## src/rtl/spi_request_arbiter_if.sv

```systemverilog
// spi_request_arbiter_if: requester-side request/response signals plus the Avalon-MM master bus of spi_request_arbiter
interface spi_request_arbiter_if #(
  parameter int NUM_REQ = 4
);
  logic [NUM_REQ-1:0] req_valid;
  logic [NUM_REQ*18-1:0] req_cfg;
  logic [NUM_REQ*32-1:0] req_tx;
  logic [NUM_REQ-1:0] req_ack;
  logic [NUM_REQ-1:0] rsp_valid;
  logic [31:0] rsp_rx;
  logic rsp_err;
  logic busy;
  logic m_cs;
  logic [2:0] m_addr;
  logic m_write;
  logic [31:0] m_writedata;
  logic m_read;
  logic [31:0] m_readdata;
  modport slave (
    input req_valid, req_cfg, req_tx, m_readdata,
    output req_ack, rsp_valid, rsp_rx, rsp_err, busy, m_cs, m_addr, m_write, m_writedata, m_read
  );
  modport master (
    output req_valid, req_cfg, req_tx, m_readdata,
    input req_ack, rsp_valid, rsp_rx, rsp_err, busy, m_cs, m_addr, m_write, m_writedata, m_read
  );
endinterface

```

## src/rtl/spi_request_arbiter.sv

```systemverilog
// spi_request_arbiter: round-robin sharing of one controller_spi among NUM_REQ requesters; ports avmm_clk, avmm_reset_n and bus (slave: req_*/rsp_*/busy plus Avalon-MM m_*)
module spi_request_arbiter #(
  parameter int NUM_REQ = 4,
  parameter int POLL_LIMIT = 4096
) (
  input logic avmm_clk,
  input logic avmm_reset_n,
  spi_request_arbiter_if.slave bus
);
  localparam int SW = $clog2(NUM_REQ);
  localparam int CW = $clog2(POLL_LIMIT + 1);
  typedef enum logic [3:0] {
    S_IDLE, S_WR_CFG, S_WR_TX, S_WR_START, S_POLL, S_POLL_WAIT, S_RD_RX, S_RD_WAIT, S_DONE
  } state_t;
  state_t r_state;
  logic [SW-1:0] r_ptr, r_sel, w_sel;
  logic [31:0] r_tx, r_rx, r_wdata;
  logic [CW-1:0] r_cnt;
  logic [NUM_REQ-1:0] r_ack, r_rsp_valid;
  logic r_err, r_busy, r_cs, r_write, r_read;
  logic [2:0] r_addr;
  always_comb begin
    w_sel = r_ptr;
    for (int k = NUM_REQ; k >= 1; k--)
      if (bus.req_valid[(int'(r_ptr) + k) % NUM_REQ]) w_sel = SW'((int'(r_ptr) + k) % NUM_REQ);
  end
  always_ff @(posedge avmm_clk or negedge avmm_reset_n) begin
    if (!avmm_reset_n) begin
      r_state <= S_IDLE;
      r_ptr <= SW'(NUM_REQ - 1);
      r_sel <= '0;
      r_tx <= '0;
      r_rx <= '0;
      r_cnt <= '0;
      r_ack <= '0;
      r_rsp_valid <= '0;
      r_err <= 1'b0;
      r_busy <= 1'b0;
      r_cs <= 1'b0;
      r_write <= 1'b0;
      r_read <= 1'b0;
      r_addr <= '0;
      r_wdata <= '0;
    end else begin
      r_ack <= '0;
      r_rsp_valid <= '0;
      r_err <= 1'b0;
      r_cs <= 1'b0;
      r_write <= 1'b0;
      r_read <= 1'b0;
      r_addr <= '0;
      r_wdata <= '0;
      case (r_state)
        S_IDLE: if (|bus.req_valid) begin
          r_state <= S_WR_CFG;
          r_sel <= w_sel;
          r_busy <= 1'b1;
          r_cnt <= '0;
          r_ack[w_sel] <= 1'b1;
          r_tx <= bus.req_tx[w_sel*32 +: 32];
          r_cs <= 1'b1;
          r_write <= 1'b1;
          r_addr <= 3'd1;
          r_wdata <= {14'b0, bus.req_cfg[w_sel*18+8 +: 10], 2'b0, bus.req_cfg[w_sel*18 +: 6]};
        end
        S_WR_CFG: begin
          r_state <= S_WR_TX;
          r_cs <= 1'b1;
          r_write <= 1'b1;
          r_addr <= 3'd2;
          r_wdata <= r_tx;
        end
        S_WR_TX: begin
          r_state <= S_WR_START;
          r_cs <= 1'b1;
          r_write <= 1'b1;
          r_wdata <= 32'h1;
        end
        S_WR_START: begin
          r_state <= S_POLL;
          r_cs <= 1'b1;
          r_read <= 1'b1;
        end
        S_POLL: begin
          r_state <= S_POLL_WAIT;
          r_cnt <= r_cnt + CW'(1);
        end
        S_POLL_WAIT: if (!bus.m_readdata[1]) begin
          r_state <= S_RD_RX;
          r_cs <= 1'b1;
          r_read <= 1'b1;
          r_addr <= 3'd3;
        end else if (r_cnt < CW'(POLL_LIMIT)) begin
          r_state <= S_POLL;
          r_cs <= 1'b1;
          r_read <= 1'b1;
        end else begin
          r_state <= S_DONE;
          r_rx <= '0;
          r_rsp_valid[r_sel] <= 1'b1;
          r_err <= 1'b1;
        end
        S_RD_RX: r_state <= S_RD_WAIT;
        S_RD_WAIT: begin
          r_state <= S_DONE;
          r_rx <= bus.m_readdata;
          r_rsp_valid[r_sel] <= 1'b1;
        end
        S_DONE: begin
          r_state <= S_IDLE;
          r_ptr <= r_sel;
          r_busy <= 1'b0;
        end
        default: r_state <= S_IDLE;
      endcase
    end
  end
  assign bus.req_ack = r_ack;
  assign bus.rsp_valid = r_rsp_valid;
  assign bus.rsp_rx = r_rx;
  assign bus.rsp_err = r_err;
  assign bus.busy = r_busy;
  assign bus.m_cs = r_cs;
  assign bus.m_addr = r_addr;
  assign bus.m_write = r_write;
  assign bus.m_writedata = r_wdata;
  assign bus.m_read = r_read;
endmodule

```

## src/flat_wrapper.sv

```systemverilog
// flat-port wrapper written by rule: the top's interface ports become plain ports
module spi_request_arbiter_flat 
#(
  parameter int NUM_REQ = 4,
  parameter int POLL_LIMIT = 4096
)
  (avmm_clk, avmm_reset_n, bus_req_valid, bus_req_cfg, bus_req_tx, bus_m_readdata, bus_req_ack, bus_rsp_valid, bus_rsp_rx, bus_rsp_err, bus_busy, bus_m_cs, bus_m_addr, bus_m_write, bus_m_writedata, bus_m_read);
  spi_request_arbiter_if #(.NUM_REQ(NUM_REQ)) bus_i ();
  input logic avmm_clk;
  input logic avmm_reset_n;
  input wire logic [$bits(bus_i.req_valid)-1:0] bus_req_valid;
  input wire logic [$bits(bus_i.req_cfg)-1:0] bus_req_cfg;
  input wire logic [$bits(bus_i.req_tx)-1:0] bus_req_tx;
  input wire logic [$bits(bus_i.m_readdata)-1:0] bus_m_readdata;
  output wire logic [$bits(bus_i.req_ack)-1:0] bus_req_ack;
  output wire logic [$bits(bus_i.rsp_valid)-1:0] bus_rsp_valid;
  output wire logic [$bits(bus_i.rsp_rx)-1:0] bus_rsp_rx;
  output wire logic [$bits(bus_i.rsp_err)-1:0] bus_rsp_err;
  output wire logic [$bits(bus_i.busy)-1:0] bus_busy;
  output wire logic [$bits(bus_i.m_cs)-1:0] bus_m_cs;
  output wire logic [$bits(bus_i.m_addr)-1:0] bus_m_addr;
  output wire logic [$bits(bus_i.m_write)-1:0] bus_m_write;
  output wire logic [$bits(bus_i.m_writedata)-1:0] bus_m_writedata;
  output wire logic [$bits(bus_i.m_read)-1:0] bus_m_read;
  assign bus_i.req_valid = bus_req_valid;
  assign bus_i.req_cfg = bus_req_cfg;
  assign bus_i.req_tx = bus_req_tx;
  assign bus_i.m_readdata = bus_m_readdata;
  assign bus_req_ack = bus_i.req_ack;
  assign bus_rsp_valid = bus_i.rsp_valid;
  assign bus_rsp_rx = bus_i.rsp_rx;
  assign bus_rsp_err = bus_i.rsp_err;
  assign bus_busy = bus_i.busy;
  assign bus_m_cs = bus_i.m_cs;
  assign bus_m_addr = bus_i.m_addr;
  assign bus_m_write = bus_i.m_write;
  assign bus_m_writedata = bus_i.m_writedata;
  assign bus_m_read = bus_i.m_read;
  spi_request_arbiter #(.NUM_REQ(NUM_REQ), .POLL_LIMIT(POLL_LIMIT)) u_core (.avmm_clk(avmm_clk), .avmm_reset_n(avmm_reset_n), .bus(bus_i));
endmodule
```

## config.mk

```make
export PLATFORM = asap7
export DESIGN_NAME = spi_request_arbiter_flat
export DESIGN_NICKNAME = d
export VERILOG_FILES = /design/src/rtl/spi_request_arbiter_if.sv /design/src/rtl/spi_request_arbiter.sv /design/src/flat_wrapper.sv
export SDC_FILE = /design/constraint.sdc
export NUM_CORES = 1
export LEC_CHECK = 0
export BUFFER_PORTS_ARGS = -buffer_cell BUFx2_ASAP7_75t_R
export CAP_MARGIN = 15
export CORE_ASPECT_RATIO = 1.2
export CORE_UTILIZATION = 51
export CORNER = BC
export DETAILED_ROUTE_END_ITERATION = 16
export HOLD_SLACK_MARGIN = 2.0
export PLACE_DENSITY_LB_ADDON = 0.15
export SLEW_MARGIN = 20
export SYNTH_ARGS = -nofsm -noshare
export SYNTH_HDL_FRONTEND = slang
export SYNTH_SLANG_ARGS = --single-unit
export TNS_END_PERCENT = 1
```

## constraint.sdc

```tcl
# times in ps, capacitances in fF
create_clock -name avmm_clk -period 324 [get_ports avmm_clk]
set_clock_uncertainty 20 [all_clocks]
set_input_delay 16.2 -clock avmm_clk [delete_from_list [all_inputs] [get_ports avmm_clk]]
set_output_delay 16.2 -clock avmm_clk [all_outputs]
set_load 1 [all_outputs]
```

==> results of run 1 <==
cells in the final DEF (no fill, tap or decap), types with 2 or more instances in the layout:
master / synthesis / layout
AOI22x1: 7 / 7
BUFx6f: 2 / 7
AND3x1: 88 / 88
INVx1: 116 / 116
OA22x2: 8 / 8
DFFASRHQNx1: 132 / 132
BUFx10: 0 / 16
AO21x1: 69 / 69
INVx5: 0 / 2
NAND2x1: 20 / 20
AND4x1: 4 / 4
AO222x2: 15 / 15
OR4x1: 20 / 20
AO22x1: 33 / 33
BUFx3: 9 / 16
INVx3: 0 / 3
INVx4: 0 / 4
NOR2x1: 26 / 26
AO221x1: 11 / 10
AO21x2: 2 / 2
BUFx12: 0 / 4
AOI21x1: 3 / 3
AND2x2: 82 / 82
OAI21x1: 9 / 9
BUFx2: 47 / 828
AOI211x1: 7 / 7
OR4x2: 3 / 3
OA211x2: 3 / 3
OR2x2: 3 / 3
TIEHIx1: 1 / 132
AOI221x1: 2 / 2
OR3x4: 3 / 3
OA21x2: 22 / 22
OR3x1: 11 / 11
path summary, 6_finish.rpt:
path	slack, ps	depth (start not counted)	end	from
min in group asynchronous	11	7	u_core.bus.rsp_rx[31]$_DFFE_PN0P_	avmm_reset_n
worst min-delay path	4	6	u_core.r_tx[27]$_DFFE_PN0P_	bus_req_tx[91]
worst max register to register	1	10	u_core.r_tx[12]$_DFFE_PN0P_	u_core.r_ptr[1]$_DFFE_PN1P_
worst min register to register	19	1	u_core.bus.busy$_DFFE_PN0P_	u_core.bus.busy$_DFFE_PN0P_
max in group asynchronous	168	6	u_core.r_ptr[1]$_DFFE_PN1P_	avmm_reset_n
worst max-delay path	1	10	u_core.r_tx[12]$_DFFE_PN0P_	u_core.r_ptr[1]$_DFFE_PN1P_
routing by layer:
metal / share of wire, % / track usage, %
M2: 26 / 26.2
M3: 52 / 27.5
M4: 16 / 7.78
M5: 6.0 / 4.08
M6: 0 / 0
M7: 0.12 / 0
final cells by class:
type | count | area (um2)
Inverter | 116 | 5.07
Multi-Input combinational cell | 454 | 46.4
Tap cell | 116 | 3.38
Fill cell | 712 | 26.8
Sequential cell | 132 | 50.0
Timing Repair Buffer | 850 | 62.7
Clock buffer | 23 | 4.55
Clock inverter | 9 | 0.773
Tie cell | 133 | 5.82
registers in the layout (all words and copies together), names as in the netlist, 2 cells and up:
signal / count
u_core.bus.rsp_rx: 32
u_core.r_ptr: 2
u_core.r_cnt: 13
u_core.bus.rsp_valid: 4
u_core.bus.m_addr: 2
u_core.bus.m_writedata: 32
u_core.bus.req_ack: 4
u_core.r_sel: 2
u_core.r_tx: 32
u_core.r_state: 4
where the power goes:
part / total (mW) / leakage (nW) / switching (mW) / internal, mW
Sequential: 1.02 / 14.6 / 0.147 / 0.877
Clock: 0.677 / 4.89 / 0.270 / 0.407
Combinational: 2.50 / 73.9 / 1.12 / 1.38
cells in the mapped netlist (all sizes together), types with 4 or more instances:
cell | count | area share, %
OR3 | 14 | 1.3
BUF | 58 | 4.2
OR4 | 23 | 2.3
AND3 | 88 | 7.3
AO222 | 15 | 2.5
OAI21 | 9 | 0.99
AND2 | 82 | 6.8
OA22 | 8 | 1.1
AO221 | 11 | 1.5
DFFASRHQN | 132 | 47
NOR2 | 26 | 2.1
AOI211 | 7 | 1.2
NAND2 | 20 | 1.6
AOI22 | 7 | 0.96
AND4 | 4 | 0.38
OA21 | 22 | 2.1
AO21 | 71 | 5.9
INV | 116 | 4.8
AO22 | 33 | 4.1
kinds of logic (layout without fill, tap and decap cells):
logic type / after synthesis / after routing
buffers and inverters: 174 / 998
and+or+nand+nor: 262 / 262
other: 2 / 133
DFF: 132 / 132
AOI/OAI and AO/OA: 192 / 192
timing repair:
action	CTS	global route
setup endpoints to repair	0	0
hold buffers	267	253
gates resized for setup	0	0
endpoints found under the hold margin	142	76
metrics by stage:
stage	util (%)	power [mW]	setup TNS (ps)	setup WS, ps	hold slack (ps)
3_3_place_gp	65.9	2.72	0	52.9	11.6
3_5_place_dp	65.9	2.74	0	50.5	11.7
6_report	87.0	4.20	0	1.40	3.62
5_1_grt	87.0	4.30	-10.8	-3.72	2.47
4_1_cts	78.0	3.76	0	16.8	-26.8
2_1_floorplan	-	2.39	0	70.7	-29.6
critical path: stages (launching register included):
cell and delay (ps):
DFFASRHQNx1 59, AND2x2 23, AO21x1 18, AO221x2 47, BUFx6f 32, AND2x2 22, AO221x1 24, BUFx2 15
OA22x2 18, BUFx2 14, BUFx2 13
==> metrics.md, run 1 <==
| Metric | Value |
|---|---|
| Crit path arrival time | `360 ps` |
| Simple-gate share of the synthesized area | `22.3%` |
| Vias after detailed routing | `12000` |
| Die W | `15.2 um` |
| GRT Total Usage | `13.3%` |
| Max-cap viol count | `0` |
| Ys flop type | `DFFASRHQNx1` |
| Mean routed wirelength per cell | `2.20 um` |
| Gr ovfl total | `0` |
| Die area | `270 um2` |
| Final nets | `1942` |
| Num rows | `58` |
| Yosys warnings | `1` |
| Clk pin slew, worst setup/hold paths | `11 ps` |
| Post-detailed-route count of antenna-violating nets | `0` |
| Final Setup Violations | `0` |
| Yosys cell types | `33` |
| Synth async-reset ratio | `100%` |
| DR WL M3 | `2.09 mm` |
| Pwr/cell area | `23500 mW/mm2` |
| Max IR drop VDD | `9.37 mV` |
| Starting DRT DRC Count | `327` |
| Fraction of layout cells with a size suffix above 1 | `59.6%` |
| Clock period minus worst slack | `323 ps` |
| Worst-margin pin slew | `228 ps` |
| # diodes | `0` |
| Startpoint Class | `flop` |
| Largest net degree at the start of global routing | `57` |
| DR DRC count | `0` |
| Die Y | `17.8 um` |
| Slew HR | `28.7%` |
| Setup repair bufs after CTS | `0` |
| XOR/XNOR Fraction of Synth Area | `0%` |
| Adder-Cell Fraction of Synth Area | `0%` |
| Final hold violations | `0` |
| Area after DPL | `135 um2` |
| Max Clock Freq | `3100 MHz` |
| Status | `completed` |
| CTS tree | `done` |
| CTS Buf Count | `17` |
| Vias in the first global route | `9674` |
| Clock Latency Late Sink | `62 ps` |
| First-pass GRT wire length | `4.66 mm` |
| CP max FO | `24` |
| Area added between synthesis and finish | `68.5%` |
| Pleak | `93.4 nW` |
| Min-Delay Path Class | `in2reg` |
| Dpl cells | `1281` |
| Num ports | `318` |
| Number of port buffers | `308` |
| CTS Buffer Depth | `2` |
| Clock tree root buffer cell | `BUFx4` |
| Final wirelength | `4.03 mm` |
| Pins Over Slew Limit | `0` |
| CTS sink cnt | `132` |
| DR pass1 iterations | `4` |
| H-Tree Depth | `4` |
| Non-Filler Instances | `1833` |
| Worst Setup End Kind | `flop` |
| Sequential area share after synthesis | `47.2%` |
| Post-Synthesis Cells | `762` |
| Final Cell Area | `179 um2` |
| DRT M2 WL | `1.06 mm` |
| Tcrit/Tclk final | `99.6%` |
| Crit Path Category | `reg2reg` |
| Core Footprint | `205 um2` |
| Detailed Place HPWL | `2.00 mm` |
| Via density | `6.54` |
| Flop and latch count out of synthesis | `132` |
| Worst Path Required | `361 ps` |
| Largest family of logic cells by synthesized area | `simple AND/OR/NAND/NOR gates` |
| Mapped Area | `106 um2` |
| M4 wire len | `635 um` |
| Compound-cell area share of the yosys netlist | `21.4%` |
| Initial Utilization | `51.6%` |
| Mean post-synth cell area | `0.139 um2` |
| GP Congestion | `0.554` |
(Power assumes the default switching activity.)
==> inputs of run 2 (changes only) <==
--- a/config.mk
+++ b/config.mk
@@ -7,12 +7,13 @@
 export LEC_CHECK = 0
 export BUFFER_PORTS_ARGS = -buffer_cell BUFx2_ASAP7_75t_R
 export CAP_MARGIN = 15
-export CORE_ASPECT_RATIO = 1.2
+export CORE_ASPECT_RATIO = 0.7
 export CORE_UTILIZATION = 51
 export CORNER = BC
 export DETAILED_ROUTE_END_ITERATION = 16
 export HOLD_SLACK_MARGIN = 2.0
 export PLACE_DENSITY_LB_ADDON = 0.15
+export RECOVER_POWER = 50
 export SLEW_MARGIN = 20
 export SYNTH_ARGS = -nofsm -noshare
 export SYNTH_HDL_FRONTEND = slang
==> metrics.md, run 2 (synthesis gave the netlist of run 1 again) <==
| Metric | Value |
|---|---|
| Status | `complete, but fails checks` |
| Violated checks | `setup timing` |
| Startpoint Class | `flop` |
| Area added between synthesis and finish | `69.5%` |
| Pwr/cell area | `23400 mW/mm2` |
| CTS Buf Count | `17` |
| Pins Over Slew Limit | `0` |
| Max-cap viol count | `0` |
| CTS sink cnt | `132` |
| Largest net degree at the start of global routing | `95` |
| CP max FO | `94` |
| Final hold violations | `0` |
| GP Congestion | `0.593` |
| Hold EP | `u_core.r_tx[26]$_DFFE_PN0P_` |
| WHS | `2.31 ps` |
| Worst hold start | `bus_req_tx[90]` |
| CTS Buffer Depth | `2` |
| Slew HR | `31.3%` |
| Tcrit/Tclk final | `102%` |
| Starting DRT DRC Count | `422` |
| Crit path arrival time | `370 ps` |
| Dpl cells | `1245` |
| Setup TNS | `-29.3 ps` |
| Max IR drop VDD | `9.93 mV` |
| FF-to-FF Start | `u_core.r_ptr[0]$_DFFE_PN1P_` |
| H-Tree Depth | `4` |
| Sequential cell area | `50.0 um2` |
| Num ports | `318` |
| Final WS setup | `-7.71 ps` |
| DR WL M3 | `2.07 mm` |
| Core Footprint | `204 um2` |
| Post-detailed-route count of antenna-violating nets | `0` |
| Final Cell Area | `180 um2` |
| Crit Path Category | `reg2reg` |
| Pleak | `93.5 nW` |
| Worst Setup End Kind | `flop` |
| Via density | `6.86` |
| GRT Total Usage | `13.5%` |
| Max Clock Freq | `3010 MHz` |
| CTS resizes | `0` |
| M4 wire len | `666 um` |
| Worst-margin pin slew | `220 ps` |
| Number of port buffers | `308` |
| Final nets | `1949` |
| Vias in the first global route | `9643` |
| CTS tree | `done` |
| Vias after detailed routing | `12400` |
| DR DRC count | `0` |
| Worst Path Required | `363 ps` |
| Worst r2r path cells | `10` |
| Hold path cells | `6` |
| DR pass1 iterations | `4` |
| Final Core Density | `88.1%` |
| Die area | `271 um2` |
| Final wirelength | `4.12 mm` |
| Clk pin slew, worst setup/hold paths | `14 ps` |
| Commonest non-fill, non-tap cells in the layout | `BUFx2, DFFASRHQNx1, TIEHIx1` |
| Clock tree root buffer cell | `BUFx4` |
| Clock Latency Late Sink | `63 ps` |
| Commonest non-fill, non-tap cell in the layout | `BUFx2` |
| Area after DPL | `134 um2` |
| # diodes | `0` |
| Clock period minus worst slack | `332 ps` |
| Mean routed wirelength per cell | `2.27 um` |
| Die Y | `14.1 um` |
| Final Setup Violations | `8` |
| Fraction of layout cells with a size suffix above 1 | `59.8%` |
| Min-Delay Path Class | `in2reg` |
| RR Endpoint | `u_core.bus.m_writedata[17]$_DFF_PN0_` |
| First-pass GRT wire length | `4.68 mm` |
| Num rows | `44` |
| R2r setup slk | `-8 ps` |
| Filler cell count | `657` |
| Area of the multi-input gates | `46.4 um2` |
| Detailed Place HPWL | `2.03 mm` |
| Die W | `19.2 um` |
| DRT M2 WL | `1.08 mm` |
| Initial Utilization | `52.0%` |
| Gr ovfl total | `0` |
| Non-Filler Instances | `1812` |
-- run 2: routing by layer --
metal	track usage [%]	share of wire [%]	vias up
M7	0	0	-
M2	29.8	26	6312
M1	-	-	4367
M3	26.1	50	1453
M6	0	0	0
M5	5.27	7.2	0
M4	5.45	16	293
-- run 2: critical path: stages, from the launching register on --
cell and delay (ps):
DFFASRHQNx1 59, INVx1 17, AO22x1 22, AOI221x1 23
BUFx24 30, AND2x2 34, AO21x1 16, BUFx2 14
AO222x2 27, BUFx2 14, BUFx2 13
-- run 2: area by class of cell --
cell class                      count  area share, %
Sequential cell                   132           27.8
Inverter                          116           2.82
Timing Repair Buffer              857           35.1
Multi-Input combinational cell    454           25.8
Tie cell                          133           3.24
Tap cell                           88           1.43
Clock inverter                     15           1.88
Clock buffer                       17           1.87
-- run 2: report_power, final --
part | switching (mW) | leakage [nW] | internal (mW)
registers | 0.147 | 14.6 | 0.875
logic | 1.12 | 74.2 | 1.39
clock network | 0.332 | 4.73 | 0.336
-- run 2: timing repair --
action / in CTS / in global routing
hold buffers: 259 / 276
hold endpoints to repair: 218 / 78
setup buffers: 0 / 0
-- run 2: through the flow --
step	setup slack (ps)	total power, mW
after detailed placement	61.1	2.71
after global routing	-9.35	4.30
after CTS	34.6	3.71
after global placement	61.4	2.70
final	-7.71	4.20
after floorplan	70.7	2.39
-- run 2: worst max path at each step --
stage	from	endpoint	slack [ps]	cells past startpoint
3_3_place_gp	u_core.r_ptr[0]$_DFFE_PN1P_	u_core.r_tx[4]$_DFFE_PN0P_	61	7
3_5_place_dp	u_core.r_ptr[1]$_DFFE_PN1P_	u_core.r_tx[8]$_DFFE_PN0P_	61	6
4_1_cts	u_core.r_ptr[0]$_DFFE_PN1P_	u_core.r_tx[9]$_DFFE_PN0P_	35	9
5_1_grt	u_core.r_ptr[0]$_DFFE_PN1P_	u_core.r_tx[19]$_DFFE_PN0P_	-9	12
2_1_floorplan	u_core.r_cnt[0]$_DFFE_PN0P_	u_core.r_cnt[12]$_DFFE_PN0P_	71	6
6_report	u_core.r_ptr[0]$_DFFE_PN1P_	u_core.bus.m_writedata[17]$_DFF_PN0_	-8	10
